<file path="src/rtl/bch_encoder_seq_pkg.sv">
// Shared constants for the (542,512) t=3 binary BCH code over GF(2^10).
// The generator is derived at elaboration from the field polynomial.
package bch_encoder_seq_pkg;

   localparam int BCH_N = 542;
   localparam int BCH_K = 512;
   localparam int BCH_R = 30;
   localparam int BCH_M = 10;

   // Primitive field polynomial x^10 + x^3 + 1
   localparam logic [BCH_M:0] BCH_PRIM = 11'h409;

   typedef enum logic [1:0] {
      ST_IDLE = 2'd0,
      ST_ENC  = 2'd1,
      ST_DONE = 2'd2
   } state_e;

   function automatic logic [BCH_M-1:0] gf_mul(input logic [BCH_M-1:0] a,
                                               input logic [BCH_M-1:0] b);
      logic [BCH_M-1:0] acc;
      logic [BCH_M-1:0] sh;
      acc = '0;
      sh  = a;
      for (int i = 0; i < BCH_M; i++) begin
         if (b[i]) acc = acc ^ sh;
         sh = {sh[BCH_M-2:0], 1'b0} ^ (sh[BCH_M-1] ? BCH_PRIM[BCH_M-1:0] : '0);
      end
      return acc;
   endfunction

   // g(x) = product of (x + r) over the cyclotomic cosets of alpha^1, alpha^3, alpha^5;
   // conjugates are reached by repeated squaring, so no power table is needed.
   function automatic logic [BCH_R:0] bch_gen_poly();
      logic [BCH_M*(BCH_R+1)-1:0] c;
      logic [BCH_M-1:0]           root;
      logic [BCH_M-1:0]           prev;
      logic [BCH_M-1:0]           cur;
      logic [BCH_R:0]             g;
      c = '0;
      c[0 +: BCH_M] = BCH_M'(1);
      for (int s = 0; s < 3; s++) begin
         root = BCH_M'(1 << (2 * s + 1));
         for (int k = 0; k < BCH_M; k++) begin
            for (int j = BCH_R; j >= 0; j--) begin
               cur  = c[j*BCH_M +: BCH_M];
               prev = '0;
               if (j > 0) prev = c[(j-1)*BCH_M +: BCH_M];
               c[j*BCH_M +: BCH_M] = prev ^ gf_mul(root, cur);
            end
            root = gf_mul(root, root);
         end
      end
      g = '0;
      for (int j = 0; j <= BCH_R; j++) g[j] = c[j*BCH_M];
      return g;
   endfunction

   localparam logic [BCH_R:0] BCH_GEN = bch_gen_poly();

endpackage

</file>
<file path="src/rtl/bch_encoder_seq_lfsr_step.sv">
// Combinational CHUNK-bit step of the parity-division LFSR, MSB of data first.
module bch_lfsr_step
   import bch_encoder_seq_pkg::*;
#(
   parameter int CHUNK = 32
) (
   input  logic [BCH_R-1:0] state_i,
   input  logic [CHUNK-1:0] data_i,
   output logic [BCH_R-1:0] state_o
);

   logic [BCH_R-1:0] s;
   logic             fb;

   always_comb begin
      s  = state_i;
      fb = 1'b0;
      for (int i = CHUNK - 1; i >= 0; i--) begin
         fb = s[BCH_R-1] ^ data_i[i];
         s  = {s[BCH_R-2:0], 1'b0} ^ ({BCH_R{fb}} & BCH_GEN[BCH_R-1:0]);
      end
      state_o = s;
   end

endmodule

</file>
<file path="src/rtl/bch_encoder_seq.sv">
// Sequential systematic BCH(542,512) encoder: absorbs CHUNK message bits per cycle,
// then presents {message, parity} until the consumer takes it.
module bch_encoder_seq
   import bch_encoder_seq_pkg::*;
#(
   parameter int CHUNK = 32
) (
   input  logic             clk,
   input  logic             rst_n,
   input  logic             in_valid,
   output logic             in_ready,
   input  logic [BCH_K-1:0] in_message,
   output logic             out_valid,
   input  logic             out_ready,
   output logic [BCH_N-1:0] out_codeword
);

   localparam int NCHUNK = BCH_K / CHUNK;
   localparam int CW     = $clog2(NCHUNK);

   state_e           state_q, state_d;
   logic [CW-1:0]    cnt_q, cnt_d;
   logic [BCH_R-1:0] lfsr_q, lfsr_d, lfsr_step;
   logic [BCH_K-1:0] msg_q, msg_d;
   logic [BCH_N-1:0] cw_q, cw_d;
   logic [CHUNK-1:0] chunk_data;
   logic             last_chunk;

   assign chunk_data = msg_q[(BCH_K-1) - int'(cnt_q)*CHUNK -: CHUNK];
   assign last_chunk = (cnt_q == CW'(NCHUNK - 1));

   bch_lfsr_step #(.CHUNK(CHUNK)) u_step (
      .state_i (lfsr_q),
      .data_i  (chunk_data),
      .state_o (lfsr_step)
   );

   always_ff @(posedge clk or negedge rst_n) begin
      if (!rst_n) state_q <= ST_IDLE;
      else        state_q <= state_d;
   end

   always_comb begin
      state_d = state_q;
      case (state_q)
         ST_IDLE: if (in_valid)   state_d = ST_ENC;
         ST_ENC:  if (last_chunk) state_d = ST_DONE;
         ST_DONE: if (out_ready)  state_d = ST_IDLE;
         default:                 state_d = ST_IDLE;
      endcase
   end

   always_comb begin
      in_ready  = (state_q == ST_IDLE);
      out_valid = (state_q == ST_DONE);
   end

   // Codeword register is only written on the final chunk, so a partial result never shows.
   always_comb begin
      msg_d  = msg_q;
      cnt_d  = cnt_q;
      lfsr_d = lfsr_q;
      cw_d   = cw_q;
      if (state_q == ST_IDLE && in_valid) begin
         msg_d  = in_message;
         cnt_d  = '0;
         lfsr_d = '0;
      end else if (state_q == ST_ENC) begin
         lfsr_d = lfsr_step;
         cnt_d  = last_chunk ? cnt_q : cnt_q + CW'(1);
         if (last_chunk) cw_d = {msg_q, lfsr_step};
      end
   end

   always_ff @(posedge clk or negedge rst_n) begin
      if (!rst_n) begin
         msg_q  <= '0;
         cnt_q  <= '0;
         lfsr_q <= '0;
         cw_q   <= '0;
      end else begin
         msg_q  <= msg_d;
         cnt_q  <= cnt_d;
         lfsr_q <= lfsr_d;
         cw_q   <= cw_d;
      end
   end

   assign out_codeword = cw_q;

endmodule

</file>
<file path="config.mk">
export PLATFORM = asap7
export DESIGN_NAME = bch_encoder_seq
export DESIGN_NICKNAME = d
export VERILOG_FILES = /design/src/rtl/bch_encoder_seq_pkg.sv /design/src/rtl/bch_encoder_seq_lfsr_step.sv /design/src/rtl/bch_encoder_seq.sv
export SDC_FILE = /design/constraint.sdc
export NUM_CORES = 2
export LEC_CHECK = 0
export BUFFER_PORTS_ARGS = -buffer_cell BUFx4_ASAP7_75t_R
export CAP_MARGIN = 15
export CORE_MARGIN = 2
export CORE_UTILIZATION = 50
export CORNER = BC
export CTS_CLUSTER_SIZE = 14
export DETAILED_ROUTE_END_ITERATION = 6
export HOLD_SLACK_MARGIN = 12.0
export PLACE_DENSITY_LB_ADDON = 0.12
export SETUP_SLACK_MARGIN = 10.0
export SKIP_CTS_REPAIR_TIMING = 1
export SYNTH_ARGS = -nofsm -noshare
export SYNTH_HDL_FRONTEND = slang
export SYNTH_SLANG_ARGS = --single-unit
</file>
<file path="constraint.sdc">
# times in ps, capacitances in fF
create_clock -name clk -period 570 [get_ports clk]
set_input_delay 114 -clock clk [delete_from_list [all_inputs] [get_ports clk]]
set_output_delay 114 -clock clk [all_outputs]
set_load 1 [all_outputs]
</file>
==> flow_metrics.env <==
export IMPL_status="finished, violations left"
export IMPL_violations="slew limit"
export IMPL_post_place_ws_ps=13.4
export IMPL_core_area_um2=1570
export IMPL_path_clk_slew_ps=11
export IMPL_min_path_type="primary input to asynchronous set/reset pin"
export IMPL_ys_dominant_reg_cell="DFFASRHQNx1"
export IMPL_htree_levels=3
export IMPL_cts_root_buffer="BUFx8"
export IMPL_cts_made_buffers=87
export IMPL_place_congestion=0.627
export IMPL_holdWs_ps=26.3
export IMPL_start_kind="flip-flop"
export IMPL_ys_seq_area_share_pct=52.1
export IMPL_yosys_register_bits=1090
export IMPL_drc=0
export IMPL_pin_count=1060
export IMPL_avgSynthCellArea_um2=0.146
export IMPL_required_ps=634
export IMPL_route_m3_wl_mm=12.6
export IMPL_nFillCells=8508
export IMPL_area_growth_pct=23.6
export IMPL_period_share_pct=97.6
export IMPL_path_max_fanout=72
export IMPL_start_util_pct=50.6
export IMPL_drive_gt1_share_pct=35.1
export IMPL_critPathCaptureType="flip-flop"
export IMPL_synth_async_reset_ratio_pct=100
export IMPL_wl_m2_mm=8.20
export IMPL_synth_cell_types=34
export IMPL_diodes=0
export IMPL_wl_per_cell_um=3.36
export IMPL_fmax_mhz=1800
export IMPL_r2r_slack_ps=13
export IMPL_multi_input_area_um2=320
export IMPL_grt_pass1_wl_mm=35.9
export IMPL_seqCellArea_um2=413
export IMPL_cts_sinks=1090
export IMPL_dr_wl_m4_mm=4.01
export IMPL_nets=7986
export IMPL_grt_max_degree=120
export IMPL_maxCapViolations=0
export IMPL_rows=146
export IMPL_vias_per_cell=7.63
export IMPL_clockBufferDepth=3
export IMPL_dr_first_iter_drc_count=1799
export IMPL_via_count=59900
export IMPL_die_w_um=43.8
export IMPL_mostFrequentLayoutCells="1090 x DFFASRHQNx1, 1090 x TIEHIx1, 1058 x BUFx4"
export IMPL_rsz0062_at_grt="false"
export IMPL_hold_violations=0
export IMPL_clk_latency_ps=88
export IMPL_crit_type="flip-flop to flip-flop"
export IMPL_grt_util_all_layers_pct=15.8
export IMPL_setup_viol=0
export IMPL_cp_arrival_ps=621
export IMPL_fin_worst_skew_ps=10.9
export IMPL_tightest_slew_ps=332
export IMPL_synthesis_instances=5431
export IMPL_die_area_um2=1920
export IMPL_overflow=0
export IMPL_cts_tree="done"
export IMPL_routed_wirelength_mm=26.4
export IMPL_fin_crit_ps=557
export IMPL_slew_headroom_pct=-3.68
export IMPL_fin_ws_ps=13.4
export IMPL_slew_viol_final=21
export IMPL_utilization_pct=62.6
export IMPL_dp_hpwl_mm=20.8
export IMPL_yosys_warnings=1
export IMPL_grt_pass1_vias=50700
export IMPL_netlist_area_um2=793
export IMPL_firstDrtPassIters=4
export IMPL_finalSetupTns_ps=0
export IMPL_die_h_um=43.8
export IMPL_port_buffer_count=1059
export IMPL_ant_nets=0
[cell usage after synthesis, drive strengths merged, types with 18 or more instances]
library cell  count  share of area [%]
AND2            243                2.7
AND3             32               0.35
AO21            563                6.2
AO32             22               0.32
AOI21            18               0.26
BUF             345                3.3
DFFASRHQN      1090                 52
INV             799                4.4
NAND2           788                8.7
NOR2            307                3.4
NOR3             18               0.36
OA21            543                7.0
OA211           237                3.5
OAI21            42               0.62
OR2              35               0.39
OR3              47               0.52
XNOR2           189                3.8
XOR2             57                1.2
[worst max-delay path, cell delays in order (launching register included)]
cell and delay (ps):
DFFASRHQNx1 48, BUFx6f 20, BUFx6f 22, BUFx10 30, NAND2x1 21, OA211x2 22, OR3x1 12, AND3x1 21
AO21x1 21, XNOR2x2 27, XNOR2x2 25, XNOR2x2 24, XNOR2x2 26, XNOR2x2 22, XNOR2x2 30, XNOR2x2 27
XOR2x1 24, XNOR2x2 33, XOR2x2 27, AO32x1 17
[state kept, by name, summed over array words and instances, names as in the netlist]
| signal | flops |
|---|---|
| lfsr_q | 30 |
| out_codeword | 542 |
| state_q | 2 |
| msg_q | 512 |
| cnt_q | 4 |
[final timing paths]
path	from	depth (start not counted)	to
setup / recovery	cnt_q[1]$_DFFE_PN0P_	19	lfsr_q[16]$_DFFE_PN0P_
hold / removal	rst_n	1	out_codeword[243]$_DFFE_PN0P_
setup reg to reg	cnt_q[1]$_DFFE_PN0P_	19	lfsr_q[16]$_DFFE_PN0P_
hold reg to reg	out_codeword[26]$_DFFE_PN0P_	1	out_codeword[26]$_DFFE_PN0P_
max in group asynchronous	rst_n	3	msg_q[77]$_DFFE_PN0P_
min in group clk	out_codeword[26]$_DFFE_PN0P_	1	out_codeword[26]$_DFFE_PN0P_
[layout make-up]
cell class	instances	area share, %
inverters	799	3.57
well taps	366	1.09
clock buffers	90	2.76
multi-input cells	3197	32.6
repair buffers	1205	12.8
tie cells	1090	4.86
flip-flops and latches	1090	42.1
clock inverters	5	0.175
[per-stage QoR]
step,instance area (um^2),std cells
after global placement,949,7719
final,981,7842
after detailed placement,949,7719
after floorplan,841,6520
after CTS,977,7814
after global routing,981,7842
[metal layers]
metal / vias to the layer above / GRT usage (%) / part of all wire (%)
M7: - / 0 / 0
M6: 0 / 0 / 0
M5: 4 / 5.37 / 6.0
M4: 896 / 7.42 / 15
M3: 5261 / 31.6 / 48
M2: 33600 / 33.6 / 31
M1: 20100 / - / -
[cells by family (layout without fill, tap and decap cells)]
kind of cell    after synthesis  after routing  share of synthesized area (%)
buf+inv                    1144           2099                           7.69
xor+xnor                    246            246                           4.99
compound gates             1457           1457                           18.6
flops                      1090           1090                           52.1
simple gates               1493           1494                           16.7
other cells                   1           1090                        0.00551
Power is left out: the tool's default activity adds up to more than one toggle a clock period on the data nets, which glitch-free logic cannot reach.
